`config.mk`:
```
export PLATFORM = asap7
export DESIGN_NAME = irq_ctrl
export DESIGN_NICKNAME = d
export VERILOG_FILES = /design/src/rtl/irq_ctrl_pkg.sv /design/src/rtl/irq_prio_enc.sv /design/src/rtl/irq_ctrl.sv
export SDC_FILE = /design/constraint.sdc
export NUM_CORES = 1
export LEC_CHECK = 0
export BUFFER_PORTS_ARGS = -buffer_cell BUFx2_ASAP7_75t_R
export CAP_MARGIN = 20
export CORE_AREA = 1.2 1.2 9.7 9.9
export CORNER = WC
export CTS_CLUSTER_SIZE = 40
export DETAILED_ROUTE_END_ITERATION = 8
export DIE_AREA = 0 0 10.9 11.1
export PLACE_DENSITY = 0.65
export SYNTH_ARGS = -nofsm -noshare
export SYNTH_HDL_FRONTEND = slang
export SYNTH_SLANG_ARGS = --single-unit
```
`constraint.sdc`:
```
# times in ps, capacitances in fF
create_clock -name clk -period 690 [get_ports clk]
set_input_delay 138 -clock clk [delete_from_list [all_inputs] [get_ports clk]]
set_output_delay 138 -clock clk [all_outputs]
set_load 2 [all_outputs]
```
`src/rtl/irq_ctrl_pkg.sv`:
```
// Shared constants for the interrupt controller: register offsets, FSM state
// encodings and the CLAIM valid-bit position.
package irq_ctrl_pkg;

   localparam logic [2:0] REG_PEND   = 3'd0;
   localparam logic [2:0] REG_MASK   = 3'd1;
   localparam logic [2:0] REG_MODE   = 3'd2;
   localparam logic [2:0] REG_CLAIM  = 3'd3;
   localparam logic [2:0] REG_EOI    = 3'd4;
   localparam logic [2:0] REG_STATUS = 3'd5;

   localparam int CLAIM_VALID_BIT = 31;

   typedef enum logic [1:0] {
      IDLE   = 2'd0,
      PEND   = 2'd1,
      ACTIVE = 2'd2
   } irqState_t;

endpackage

```
`src/rtl/irq_prio_enc.sv`:
```
// Combinational lowest-index priority encoder: source 0 is the highest priority.
module irq_prio_enc #(
   parameter int N_SRC = 6,
   parameter int ID_W  = 5
) (
   input  logic [N_SRC-1:0] req,
   output logic             valid,
   output logic [ID_W-1:0]  id
);

   // Scan from the top down so the lowest set index is the last one written.
   always_comb begin
      valid = 1'b0;
      id    = '0;
      for (int i = N_SRC - 1; i >= 0; i--) begin
         if (req[i]) begin
            valid = 1'b1;
            id    = ID_W'(i);
         end
      end
   end

endmodule

```
`src/rtl/irq_ctrl.sv`:
```
// Memory-mapped interrupt controller with per-source level/edge capture, masking,
// fixed priority and a claim/EOI handshake. Optional input sync: IRQ_CTRL_SYNC_EN.
module irq_ctrl
   import irq_ctrl_pkg::*;
#(
   parameter int N_SRC = 6,
   parameter int ID_W  = 5
) (
   input  logic             clk,
   input  logic             reset,
   input  logic             sel,
   input  logic             we,
   input  logic [2:0]       addr,
   input  logic [31:0]      wdata,
   output logic [31:0]      rdata,
   input  logic [N_SRC-1:0] irq_in,
   output logic             irq_out
);

   logic [N_SRC-1:0] syncIrq;
   logic [N_SRC-1:0] prevIrq;
   logic [N_SRC-1:0] edgePend;
   logic [N_SRC-1:0] maskReg;
   logic [N_SRC-1:0] modeReg;
   logic [N_SRC-1:0] pendVec;
   logic [N_SRC-1:0] pendMasked;
   logic [N_SRC-1:0] riseVec;
   logic [N_SRC-1:0] w1cClr;
   logic [N_SRC-1:0] claimClr;
   logic             winValid;
   logic [ID_W-1:0]  winId;
   logic [ID_W-1:0]  claimedId;
   irqState_t        state;
   irqState_t        stateNext;
   logic             irqOut;
   logic             pendWrite;
   logic             maskWrite;
   logic             modeWrite;
   logic             eoiWrite;
   logic             claimRead;
   logic             claimTake;
   logic             unusedWdata;

`ifdef IRQ_CTRL_SYNC_EN
   logic [N_SRC-1:0] syncStage1;
   logic [N_SRC-1:0] syncStage2;

   always_ff @(posedge clk) begin
      if (reset) begin
         syncStage1 <= '0;
         syncStage2 <= '0;
      end else begin
         syncStage1 <= irq_in;
         syncStage2 <= syncStage1;
      end
   end

   assign syncIrq = syncStage2;
`else
   assign syncIrq = irq_in;
`endif

   assign pendWrite = sel && we && (addr == REG_PEND);
   assign maskWrite = sel && we && (addr == REG_MASK);
   assign modeWrite = sel && we && (addr == REG_MODE);
   assign eoiWrite  = sel && we && (addr == REG_EOI);
   assign claimRead = sel && !we && (addr == REG_CLAIM);
   assign claimTake = claimRead && (state == PEND) && winValid;

   assign unusedWdata = ^wdata;

   assign riseVec    = syncIrq & ~prevIrq & modeReg;
   assign w1cClr     = pendWrite ? (wdata[N_SRC-1:0] & modeReg) : '0;
   assign pendVec    = (edgePend & modeReg) | (syncIrq & ~modeReg);
   assign pendMasked = pendVec & maskReg;

   always_comb begin
      claimClr = '0;
      for (int i = 0; i < N_SRC; i++) begin
         claimClr[i] = claimTake && (winId == ID_W'(i));
      end
   end

   irq_prio_enc #(
      .N_SRC (N_SRC),
      .ID_W  (ID_W)
   ) u_prio (
      .req   (pendMasked),
      .valid (winValid),
      .id    (winId)
   );

   // Tracks the source level even during reset so a line already high at release is not an edge.
   always_ff @(posedge clk) begin
      prevIrq <= syncIrq;
   end

   // A fresh rising edge outranks a same-cycle W1C or claim clear.
   always_ff @(posedge clk) begin
      if (reset) begin
         edgePend <= '0;
         maskReg  <= '0;
         modeReg  <= '0;
      end else begin
         edgePend <= (edgePend & ~w1cClr & ~claimClr) | riseVec;
         if (maskWrite) maskReg <= wdata[N_SRC-1:0];
         if (modeWrite) modeReg <= wdata[N_SRC-1:0];
      end
   end

   always_comb begin
      stateNext = state;
      case (state)
         IDLE: begin
            if (|pendMasked) stateNext = PEND;
         end
         PEND: begin
            if (claimTake)             stateNext = ACTIVE;
            else if (!(|pendMasked))   stateNext = IDLE;
         end
         ACTIVE: begin
            if (eoiWrite && (wdata[ID_W-1:0] == claimedId)) stateNext = IDLE;
         end
         default: stateNext = IDLE;
      endcase
   end

   // irq_out rises a cycle after entering PEND and drops on the very edge that leaves it.
   always_ff @(posedge clk) begin
      if (reset) begin
         state     <= IDLE;
         irqOut    <= 1'b0;
         claimedId <= '0;
      end else begin
         state  <= stateNext;
         irqOut <= (state == PEND) && (stateNext == PEND);
         if (claimTake) claimedId <= winId;
      end
   end

   assign irq_out = irqOut;

   always_comb begin
      rdata = '0;
      case (addr)
         REG_PEND:   rdata[N_SRC-1:0] = pendVec;
         REG_MASK:   rdata[N_SRC-1:0] = maskReg;
         REG_MODE:   rdata[N_SRC-1:0] = modeReg;
         REG_CLAIM: begin
            if ((state == PEND) && winValid) begin
               rdata[CLAIM_VALID_BIT] = 1'b1;
               rdata[ID_W-1:0]        = winId;
            end
         end
         REG_STATUS: begin
            rdata[9:8]      = state;
            rdata[ID_W-1:0] = claimedId;
         end
         default:    rdata = '0;
      endcase
   end

endmodule
```
### After elaboration in Yosys (flattened, before gate mapping)

Cells that the tools add are included.

| storage, ports and cells | value |
|---|---|
| output and inout port bits | 33 |
| register bits | 32 |
| logic and storage cells | 82 |

| operators by class | value |
|---|---|
| equal/unequal tests | 14 |
| bitwise gates (word level) | 14 |
| reductions and logical operators | 23 |
| mux-type cells | 24 |

Operator list:

| cell | number |
|---|---|
| $and A6 B6 Y6 | 8 |
| $pmux W5 S5 | 1 |
| $not A6 Y6 | 4 |
| $logic_and A1 B1 Y1 | 18 |
| $mux W3 | 6 |
| $or A6 B6 Y6 | 2 |
| $eq A5 B2 Y1 const B | 2 |
| $eq A5 B3 Y1 const B | 2 |
| $mux W2 | 5 |
| $mux W1 | 8 |
| $eq A3 B2 Y1 const B | 2 |
| $eq A3 B3 Y1 const B | 2 |
| $mux W6 | 1 |
| $pmux W2 S3 | 1 |
| $reduce_or A6 Y1 | 1 |
| $eq A5 B1 Y1 const B | 1 |
| $eq A5 B5 Y1 | 1 |
| $logic_not A5 Y1 | 1 |
| $mux W5 | 1 |
| $eq A2 B1 Y1 const B | 2 |
| $eq A3 B1 Y1 const B | 1 |
| $logic_not A3 Y1 | 1 |
| $pmux W1 S3 | 1 |
| $eq A2 B2 Y1 const B | 1 |
| other kinds (2) | 2 |

### Longest topological paths before layout

Gate-level depths: netlist of run 1.

| logic depth | value |
|---|---|
| word-level depth | 15 |
| mapped depth | 8 |

### By module

A second synthesis of run 1 with hierarchy kept.

| second synthesis, totals | value |
|---|---|
| cells, all modules | 280 |
| area total of the unflattened synthesis | 31.449 µm² |

By module, submodules not included:

| module | sequential area each (µm²) | cells an instance | area an instance (µm²) | times used |
|---|---|---|---|---|
| irq_ctrl | 9.331 | 265 | 30.268 | 1 |
| irq_prio_enc | 0.000 | 15 | 1.181 | 1 |

### Worst setup path before layout of run 1

Ideal clock, no wire load.

| timing path | value |
|---|---|
| kind | input port to output port |
| start | input port irq_in[3] |
| end | output port rdata[0] |
| data arrival time | 396.3 ps |
| required time | 552.0 ps |
| cell stages on the path | 6 |
| setup slack | 155.7 ps |
| cells stage by stage | NAND2x1 AOI21x1 OR4x1 OR2x4 AND2x2 AO21x1 |

| on the way | value |
|---|---|
| longest elaborated chain between the ends | 10 |
| elaborated cells between the ends (all ways) | 14 |
| classes of those cells | 10 x mux; 3 x bitwise; 1 x reduce/logical |

RTL lines:

| what | line | source |
|---|---|---|
| start: declaration | irq_ctrl.sv:16 | `input logic [N_SRC-1:0] irq_in,` |
| $and A6 B6 Y6 * | irq_ctrl.sv:74 | `assign pendVec = (edgePend & modeReg) \| (syncIrq & ~modeReg);` |
| $or A6 B6 Y6 * | irq_ctrl.sv:74 |  |
| $and A6 B6 Y6 * | irq_ctrl.sv:75 | `assign pendMasked = pendVec & maskReg;` |
| $mux W1 (4 in a row) | irq_prio_enc.sv:16 | `if (req[i]) begin` |
| $logic_and A1 B1 Y1 | irq_ctrl.sv:150 | `if ((state == PEND) && winValid) begin` |
| $mux W5 * | irq_ctrl.sv:150 |  |
| $pmux W5 S5 * | irq_ctrl.sv:145 | `case (addr)` |
| end: declaration | irq_ctrl.sv:15 | `output logic [31:0] rdata,` |

Every way passes the cells marked *; elsewhere a longest branch is shown, timed or not.

### Worst setup path in the final report of run 1

| timing path | value |
|---|---|
| start | register modeReg[1] |
| end | output port rdata[0] |

| on the way | value |
|---|---|
| longest elaborated chain between the ends | 9 |
| elaborated cells between the ends (all ways) | 12 |
| classes of those cells | 6 x mux; 5 x bitwise; 1 x reduce/logical |

RTL lines:

| what | line | source |
|---|---|---|
| start: declaration | irq_ctrl.sv:24 | `logic [N_SRC-1:0] modeReg;` |
| start signal: assignment | irq_ctrl.sv:107 | `if (modeWrite) modeReg <= wdata[N_SRC-1:0];` |
| $not A6 Y6 | irq_ctrl.sv:74 |  |
| $and A6 B6 Y6 | irq_ctrl.sv:74 |  |
| $or A6 B6 Y6 * | irq_ctrl.sv:74 |  |
| $and A6 B6 Y6 * | irq_ctrl.sv:75 |  |
| $mux W1 (2 in a row) | irq_prio_enc.sv:16 |  |
| $logic_and A1 B1 Y1 | irq_ctrl.sv:150 |  |
| $mux W5 * | irq_ctrl.sv:150 |  |
| $pmux W5 S5 * | irq_ctrl.sv:145 |  |

Marks and branches as above.

==> metrics.cfg, run 1 <==
[run_status]
outcome = completed

[critical_path]
r2r_end = edgePend[4]$_SDFF_PP0_
cp_slowest_cell = DFFHQNx1
crit_required_ps = 552
crit_cells = 7
reg2reg_from = modeReg[1]$_SDFFE_PP0P_
endpoint = rdata[0]
worstPathMaxFanout = 6
start_kind = flip-flop
path_buf_inv = 1
crit_start = modeReg[1]$_SDFFE_PP0P_
rrSetupSlack_ps = 245
crit_family = simple AND/OR/NAND/NOR gates
end_kind = primary output
critPathMaxStageDelay_ps = 121
r2r_cells = 6
path_class = flip-flop to primary output
crit_arrival_ps = 517
crit_chain = NAND2x1 > AOI21x1 > OR4x1 > OR2x4 > AND2x2 > AO21x1 > BUFx2

[timing]
finClkSkew_ps = 8.78
drv_slew = 0
tightest_slew_ps = 193
fin_setup_tns_ps = 0
period_needed_ps = 655
max_freq_mhz = 1530
finalCritPeriodShare_pct = 94.9
hold_viol_final = 0
max_slew_margin_pct = 39.6
rsz0062_at_grt = no
setup_viol = 0

[detailed_routing]
routed_via_density = 6.30
post_drt_wl_per_cell_um = 1.83
vias = 1998
drt_pass1_iterations = 2
ant_nets = 0
drt-total-wl_um = 579
route.detailed.drc = 0
drtIter0Drc = 29

[synthesis]
synth_area_um2 = 27.7
ys_types = 30
synth_cells = 239
synth_area_leader_cell = DFFHQNx1
syn_avg_cell_area_um2 = 0.116
synth_area_leaders = DFFHQNx1 (32%), BUFx2 (11%), NAND2x1 (7.6%)
seq_area_frac_synth_pct = 31.6
ys_ff_latch = 30
ys_warn_count = 1
synth_top_area_share_pct = 31.6

[clock_tree]
post_cts_resized = 0
cts_buffer_depth = 2
htreeDepth = 2
hold_buffers = 0
cts_tree = done
insertion_delay_ps = 76
numCtsBuffers = 5
cts_setup_buffers = 0
clock-sinks = 30
ctsRootBufferMaster = BUFx2
clk_pin_slew_ps = 49

[job]
cap_violations = 0

[pwr]
p_leak_nw = 377
power_density_nw_per_um2 = 2660
ir_worst_vdd_uv = 881

[place]
hpwl_um = 446
place.gp.congestion = 0.565
portBuffers = 28
placed_cell_area_um2 = 29.4

[global_routing]
grt_overflow = 0
grt_pass1_vias = 1862
grt_max_degree = 21
track_usage_pct = 5.95
grt_pass1_wl_um = 912

[final_layout]
final_nets = 299
layout_commonest_cell = BUFx2
finalInstanceArea_um2 = 30.2
diodes = 0
area_delta_synth_final_pct = 8.78
fin_util_pct = 42.8
drive_gt1_share_pct = 34.5
layout_common_cells = BUFx2 (35), DFFHQNx1 (30), NAND2x1 (24), TIELOx1 (23), INVx1 (22)

[floorplanning]
core_um2 = 70.5
dieWidth_um = 10.9
rows = 31
start_util_pct = 39.3
design.die.area_um2 = 121
die_h_um = 11.1
io_pins = 78

[worst_hold_path]
hold_path.class = input port to flip-flop
worstHoldStart = irq_in[5]

-- stage by stage --
step	instances	total power [mW]	hold WS (ps)	setup slack, ps
2_1_floorplan	261	0.0529	101	156
3_3_place_gp	309	0.0542	108	84.6
3_5_place_dp	309	0.0542	110	84.9
4_1_cts	317	0.0804	60.9	33.6
5_1_grt	317	0.0828	54.9	10.1
6_report	317	0.0803	61.3	35.3
-- logic make-up (layout without fill, tap and decap cells) --
group,Yosys count,count (layout),share of synthesized area (%)
other,1,23,0.158
flip-flops,30,30,31.6
buffers and inverters,65,59,15.0
XOR/XNOR,2,2,1.16
AND/OR/NAND/NOR,79,79,26.4
AO/OA/AOI/OAI,62,62,25.7
-- synth_stat cells --
| cell type | n |
|---|---|
| DFFHQNx1 | 30 |
| AND2x2 | 6 |
| OAI21x1 | 4 |
| OR5x1 | 1 |
| OR4x2 | 1 |
| OAI22x1 | 3 |
| OR4x1 | 4 |
| OA22x2 | 2 |
| OA21x2 | 11 |
| AOI211x1 | 3 |
| AO221x2 | 1 |
| AND4x1 | 1 |
| NAND2x1 | 24 |
| OA211x2 | 18 |
| OR2x2 | 4 |
| OR2x6 | 1 |
| AOI21x1 | 6 |
| BUFx6f | 1 |
| OR2x4 | 3 |
| XNOR2x2 | 2 |
| AND3x1 | 14 |
| TIELOx1 | 1 |
| INVx1 | 22 |
| NAND3x1 | 1 |
| BUFx2 | 42 |
| NOR2x1 | 10 |
| AO21x1 | 13 |
| AND4x2 | 1 |
| OR3x1 | 8 |
| OA222x2 | 1 |
-- sequential cells by signal, indices dropped and copies added (netlist names) --
register / flops
maskReg: 6
irq_out: 1
edgePend: 6
prevIrq: 6
claimedId: 3
state: 2
modeReg: 6
-- routing by layer --
metal,part of all wire (%),wire (µm),vias to the layer above,global-route usage (%)
M1,-,-,790,-
M2,42,246,1050,14.0
M3,43,249,125,10.4
M4,9.3,54,33,2.32
M5,5.2,30,0,2.45
M6,0,0,0,0
M7,0,0,-,0
-- worst register-to-register path, delay by kind of cell, from the launching register on --
kind               cells  stage delay [ps]
AOI/OAI and AO/OA      2               80
and+or+nand+nor        4              239
DFF                    1              121
-- report_power, final --
part / switching [mW] / internal, mW / total, mW / leakage, nW
sequential: 0.000780 / 0.0410 / 0.0419 / 79.6
combinational: 0.00647 / 0.00396 / 0.0107 / 285
clock: 0.0141 / 0.0136 / 0.0277 / 11.8
-- layout make-up --
| class | instances | area, µm² |
|---|---|---|
| fillers | 408 | 40.4 |
| multi-input cells | 143 | 14.8 |
| flip-flops and latches | 30 | 8.75 |
| repair buffers | 29 | 2.11 |
| well taps | 62 | 1.81 |
| tie cells | 23 | 1.01 |
| inverters | 22 | 0.962 |
| clock buffers | 8 | 0.758 |
-- worst min path at each step --
stage                             endpoint  slack (ps)  depth (start not counted)
floorplan           edgePend[5]$_SDFF_PP0_         101                          3
global placement    edgePend[5]$_SDFF_PP0_         108                          3
detailed placement  edgePend[5]$_SDFF_PP0_         110                          3
CTS                     prevIrq[5]$_DFF_P_          61                          1
global route            prevIrq[3]$_DFF_P_          55                          1
finish                  prevIrq[5]$_DFF_P_          61                          1
(Power assumes the default switching activity.)
==> run 2, diff against run 1 <==
--- a/config.mk
+++ b/config.mk
@@ -7,12 +7,15 @@
 export LEC_CHECK = 0
 export BUFFER_PORTS_ARGS = -buffer_cell BUFx2_ASAP7_75t_R
 export CAP_MARGIN = 20
-export CORE_AREA = 1.2 1.2 9.7 9.9
+export CELL_PAD_IN_SITES_DETAIL_PLACEMENT = 2
+export CELL_PAD_IN_SITES_GLOBAL_PLACEMENT = 2
+export CORE_AREA = 1.2 1.2 10.7 10.9
 export CORNER = WC
 export CTS_CLUSTER_SIZE = 40
 export DETAILED_ROUTE_END_ITERATION = 8
-export DIE_AREA = 0 0 10.9 11.1
-export PLACE_DENSITY = 0.65
+export DIE_AREA = 0 0 11.9 12.1
+export PLACE_DENSITY_LB_ADDON = 0.1
+export RECOVER_POWER = 100
 export SYNTH_ARGS = -nofsm -noshare
 export SYNTH_HDL_FRONTEND = slang
 export SYNTH_SLANG_ARGS = --single-unit
==> run 2 against run 1 <==
- first-iteration DRC count fell by 21%
- combinational power about the same
- via count hardly changed
- critical path type unchanged
- largest power group unchanged
- register-to-register slack lost 6 ps
- flip-flop and latch count is the same
==> metrics.cfg, run 2 (synthesis results as in run 1) <==
[critical_path]
path_buf_inv = 1  ; unchanged
critPathMaxStageDelay_ps = 120  ; was 121 ps
path_class = flip-flop to primary output  ; unchanged
r2r_cells = 6  ; unchanged
start_kind = flip-flop  ; unchanged
crit_arrival_ps = 522  ; was 517 ps
r2r_end = edgePend[4]$_SDFF_PP0_  ; unchanged
cp_common_cell = OR2x4
crit_required_ps = 552  ; about the same
crit_chain = OR2x4 > AOI21x1 > OR4x1 > OR2x4 > AND2x2 > AO21x1 > BUFx2  ; was NAND2x1 > AOI21x1 > OR4x1 > OR2x4 > AND2x2 > AO21x1 > BUFx2
cp_slowest_cell = DFFHQNx1  ; unchanged
crit_family = simple AND/OR/NAND/NOR gates  ; unchanged
end_kind = primary output  ; unchanged
rrSetupSlack_ps = 239  ; was 245 ps
reg2reg_from = modeReg[1]$_SDFFE_PP0P_  ; unchanged
worstPathMaxFanout = 6  ; unchanged

[floorplanning]
start_util_pct = 31.0  ; was 39.3%
dieWidth_um = 11.9  ; was 10.9 µm
rows = 35  ; was 31
die_h_um = 12.1  ; was 11.1 µm
core_um2 = 89.3  ; was 70.5 µm²
io_pins = 78  ; unchanged
design.die.area_um2 = 144  ; was 121 µm²

[final_layout]
diodes = 0  ; unchanged
layout_common_cells = BUFx2 (35), DFFHQNx1 (30), NAND2x1 (24), TIELOx1 (23), INVx1 (22)  ; unchanged
drive_gt1_share_pct = 34.8  ; was 34.5%
final_nets = 300  ; was 299
layout_commonest_cell = BUFx2  ; unchanged
area_delta_synth_final_pct = 9.52  ; was 8.78%
fin_cells = 326  ; was 317

[clock_tree]
hold_buffers = 0  ; unchanged
htreeDepth = 2  ; unchanged
numCtsBuffers = 5  ; unchanged
post_cts_resized = 0  ; unchanged
cts_setup_buffers = 0  ; unchanged
ctsRootBufferMaster = BUFx2  ; unchanged
clk_pin_slew_ps = 50  ; was 49 ps
cts_tree = done  ; unchanged
clock-sinks = 30  ; unchanged
cts_buffer_depth = 2  ; unchanged
insertion_delay_ps = 77  ; was 76 ps

[timing]
finalCritPeriodShare_pct = 95.7  ; was 94.9%
rsz0062_at_grt = no  ; unchanged
max_freq_mhz = 1510  ; was 1530 MHz
drv_slew = 0  ; unchanged
fin_setup_tns_ps = 0  ; unchanged
tightest_slew_ps = 157  ; was 193 ps
setup_viol = 0  ; unchanged
finClkSkew_ps = 7.72  ; was 8.78 ps
hold_viol_final = 0  ; unchanged
period_needed_ps = 660  ; was 655 ps
max_slew_margin_pct = 51.1  ; was 39.6%

[pwr]
power_density_nw_per_um2 = 2620  ; was 2660 nW/µm²
power.switching_mw = 0.0223  ; was 0.0213 mW
switching_share_pct = 28.0  ; was 26.5%
power_frac_seq_pct = 52.6  ; was 52.1%
p_int_mw = 0.0569  ; was 0.0586 mW
pwr-share-comb_pct = 13.7  ; was 13.3%
ir_worst_vdd_uv = 540  ; was 881 µV
p_leak_nw = 375  ; was 377 nW
clock_power_share_pct = 33.7  ; was 34.5%
power_mw = 0.0796  ; was 0.0803 mW

[detailed_routing]
drt-total-wl_um = 695  ; was 579 µm
drt_pass1_iterations = 2  ; unchanged
post_drt_wl_per_cell_um = 2.13  ; was 1.83 µm
routed_via_density = 6.13  ; was 6.30
route.detailed.drc = 0  ; unchanged
drtIter0Drc = 23  ; was 29
vias = 1997  ; was 1998
ant_nets = 0  ; unchanged

[worst_hold_path]
worstHoldStart = irq_in[5]  ; unchanged
hold_path_depth = 1  ; unchanged
hold_path.class = input port to flip-flop  ; unchanged
hold_end = prevIrq[5]$_DFF_P_  ; unchanged

[place]
portBuffers = 28  ; unchanged
place.gp.congestion = 0.549  ; was 0.565
hpwl_um = 533  ; was 446 µm
dp_cells = 318  ; was 309

[global_routing]
grt_overflow = 0  ; unchanged
grt_pass1_vias = 2012  ; was 1862
grt_max_degree = 14  ; was 21
grt_pass1_wl_mm = 1.04  ; was 912 µm
track_usage_pct = 5.90  ; was 5.95%

[job]
cap_violations = 0  ; unchanged

[run_status]
outcome = completed  ; unchanged

[run 2: changes by cell type in the layout (fill, tap and decap cells not counted), sizes merged]
cell and delta:
BUF +1
[run 2: worst max-delay path by stage]
stage | start | endpoint | slack, ps | depth (start not counted)
floorplan | irq_in[3] | rdata[0] | 156 | 6
global placement | irq_in[0] | rdata[0] | 80 | 8
detailed placement | irq_in[0] | rdata[0] | 83 | 8
CTS | modeReg[1]$_SDFFE_PP0P_ | rdata[0] | 29 | 7
global route | modeReg[1]$_SDFFE_PP0P_ | rdata[0] | 6 | 7
finish | modeReg[1]$_SDFFE_PP0P_ | rdata[0] | 30 | 7
[run 2: routing by layer]
metal	vias to the layer above	wire (µm)	GRT usage, %
M7	-	0	0
M6	0	0	0
M4	25	55	2.24
M3	86	308	11.0
M2	1094	303	13.6
M1	792	-	-
M5	0	26	2.06
[run 2: metrics by stage]
stage / setup WS, ps / hold slack (ps) / instance area [µm²] / utilization, %
6_report: 29.6 / 61.0 / 30.4 / 34.0
5_1_grt: 6.17 / 52.7 / 30.4 / 34.0
4_1_cts: 28.7 / 57.6 / 30.4 / 34.1
3_5_place_dp: 83.1 / 110 / 29.7 / 33.3
3_3_place_gp: 80.3 / 109 / 29.7 / 33.3
2_1_floorplan: 156 / 101 / 28.7 / -
[run 2: power by group through the flow]
stage	sequential, mW	combinational, mW	clock, mW
floorplan	0.0435	0.00944	0
global placement	0.0436	0.0110	0
detailed placement	0.0436	0.0110	0
CTS	0.0419	0.0110	0.0276
global route	0.0419	0.0117	0.0288
finish	0.0419	0.0109	0.0268
[run 2: layout make-up]
class	instances	area, µm²
Timing Repair Buffer	30	2.19
Multi-Input combinational cell	143	14.7
Clock buffer	8	0.714
Tap cell	70	2.04
Fill cell	573	58.9
Tie cell	23	1.01
Inverter	22	0.962
Sequential cell	30	8.75
==> run 3, diff against run 2 <==
--- a/config.mk
+++ b/config.mk
@@ -7,14 +7,12 @@
 export LEC_CHECK = 0
 export BUFFER_PORTS_ARGS = -buffer_cell BUFx2_ASAP7_75t_R
 export CAP_MARGIN = 20
-export CELL_PAD_IN_SITES_DETAIL_PLACEMENT = 2
-export CELL_PAD_IN_SITES_GLOBAL_PLACEMENT = 2
-export CORE_AREA = 1.2 1.2 10.7 10.9
+export CORE_AREA = 1 1 9.5 9.7
 export CORNER = WC
 export CTS_CLUSTER_SIZE = 40
 export DETAILED_ROUTE_END_ITERATION = 8
-export DIE_AREA = 0 0 11.9 12.1
-export PLACE_DENSITY_LB_ADDON = 0.1
+export DIE_AREA = 0 0 10.5 10.7
+export PLACE_DENSITY = 0.65
 export RECOVER_POWER = 100
 export SYNTH_ARGS = -nofsm -noshare
 export SYNTH_HDL_FRONTEND = slang
==> run 3 against run 2 <==
- clock power rose by 2%
- largest power group unchanged
- core utilization grew 8.7 points
- critical path depth is the same
==> metrics.cfg, run 3 (synthesis results as in run 1) <==
[global_routing]
grt_overflow = 0  ; unchanged
grt_pass1_wl_um = 868  ; was 1.04 mm
grt_pass1_vias = 1851  ; was 2012
track_usage_pct = 6.22  ; was 5.90%
grt_max_degree = 21  ; was 14

[place]
place.gp.congestion = 0.535  ; was 0.549
hpwl_um = 427  ; was 533 µm
portBuffers = 28  ; unchanged

[timing]
drv_slew = 0  ; unchanged
tightest_slew_ps = 200  ; was 157 ps
finalCritPeriodShare_pct = 95.9  ; was 95.7%
finClkSkew_ps = 7.85  ; was 7.72 ps
fin_setup_tns_ps = 0  ; unchanged
max_slew_margin_pct = 37.6  ; was 51.1%
hold_viol_final = 0  ; unchanged
period_needed_ps = 662  ; was 660 ps
max_freq_mhz = 1510  ; about the same
rsz0062_at_grt = no  ; unchanged
setup_viol = 0  ; unchanged

[floorplanning]
die_h_um = 10.7  ; was 12.1 µm
io_pins = 78  ; unchanged
design.die.area_um2 = 112  ; was 144 µm²
start_util_pct = 39.3  ; was 31.0%
dieWidth_um = 10.5  ; was 11.9 µm
core_um2 = 70.5  ; was 89.3 µm²
rows = 31  ; was 35

[final_layout]
layout_common_cells = BUFx2 (35), DFFHQNx1 (30), NAND2x1 (24), TIELOx1 (23), INVx1 (22)  ; unchanged
multi_input_area_um2 = 14.7  ; unchanged
final_nets = 299  ; was 300
fillers = 387  ; was 573
area_delta_synth_final_pct = 8.57  ; was 9.52%
diodes = 0  ; unchanged
layout_commonest_cell = BUFx2  ; unchanged
seq_area_um2 = 8.75  ; unchanged
drive_gt1_share_pct = 34.5  ; was 34.8%

[detailed_routing]
drtIter0Drc = 35  ; was 23
drt-total-wl_um = 569  ; was 695 µm
routed_via_density = 6.37  ; was 6.13
ant_nets = 0  ; unchanged
drt_pass1_iterations = 3  ; was 2
post_drt_wl_per_cell_um = 1.79  ; was 2.13 µm
vias = 2019  ; was 1997
route.detailed.drc = 0  ; unchanged

[critical_path]
rrSetupSlack_ps = 240  ; was 239 ps
worstPathMaxFanout = 6  ; unchanged
end_kind = primary output  ; unchanged
crit_required_ps = 552  ; about the same
reg2reg_from = modeReg[1]$_SDFFE_PP0P_  ; unchanged
crit_start = modeReg[1]$_SDFFE_PP0P_  ; unchanged
path_class = flip-flop to primary output  ; unchanged
start_kind = flip-flop  ; unchanged
crit_arrival_ps = 524  ; was 522 ps

[clock_tree]
numCtsBuffers = 5  ; unchanged
clk_pin_slew_ps = 48  ; was 50 ps
cts_setup_buffers = 0  ; unchanged
cts_tree = done  ; unchanged
insertion_delay_ps = 75  ; was 77 ps
hold_buffers = 0  ; unchanged
cts_buffer_depth = 2  ; unchanged
post_cts_resized = 0  ; unchanged
ctsRootBufferMaster = BUFx2  ; unchanged
clock-sinks = 30  ; unchanged
htreeDepth = 2  ; unchanged

[pwr]
power_mw = 0.0800  ; was 0.0796 mW
p_leak_nw = 375  ; about the same
ir_worst_vdd_uv = 764  ; was 540 µV
power_density_nw_per_um2 = 2660  ; was 2620 nW/µm²

[run_status]
outcome = completed  ; unchanged

[worst_hold_path]
worstHoldStart = irq_in[1]  ; was irq_in[5]
hold_path.class = input port to flip-flop  ; unchanged

[job]
cap_violations = 0  ; unchanged

## run 3: routing by layer
metal	vias to the layer above	track usage [%]	routed length (µm)
M3	125	11.0	244
M5	0	2.03	19
M4	29	2.56	59
M1	790	-	-
M2	1075	14.8	245
M6	0	0	0
M7	-	0	0
## run 3: worst max-delay path, stage by stage, from the launching register on
cell      delay, ps
DFFHQNx1        120
OR2x4            64
AOI21x1          20
OR4x1            79
OR2x4            59
AND2x2           35
AO21x1           35
BUFx2            35
## run 3: metrics by stage
step	area, µm²	util [%]	cells	hold WS, ps	setup slack, ps
final	30.1	42.7	317	62.1	28.4
after global routing	30.1	42.7	317	53.9	8.17
after CTS	30.2	42.8	317	60.4	35.3
after detailed placement	29.4	41.7	309	109	86.4
after global placement	29.4	41.7	309	108	84.2
after floorplan	28.7	-	261	101	156
## run 3: power breakdown
group | leakage (nW) | total [mW] | internal [mW] | switching (mW)
sequential | 79.6 | 0.0419 | 0.0410 | 0.000780
clock | 11.8 | 0.0273 | 0.0136 | 0.0137
combinational | 284 | 0.0108 | 0.00396 | 0.00652
total | 375 | 0.0800 | 0.0586 | 0.0210
## run 3: worst paths after layout
kind / cells past startpoint / to
setup / recovery: 7 / rdata[0]
hold / removal: 1 / prevIrq[1]$_DFF_P_
setup reg to reg: 6 / edgePend[4]$_SDFF_PP0_
hold reg to reg: 3 / edgePend[5]$_SDFF_PP0_
## run 3: area by class of cell
cell class,count,share of cell area [%]
inverters,22,3.20
clock buffers,8,2.52
repair buffers,29,7.03
well taps,62,6.01
tie cells,23,3.34
multi-input cells,143,48.8
flip-flops and latches,30,29.1
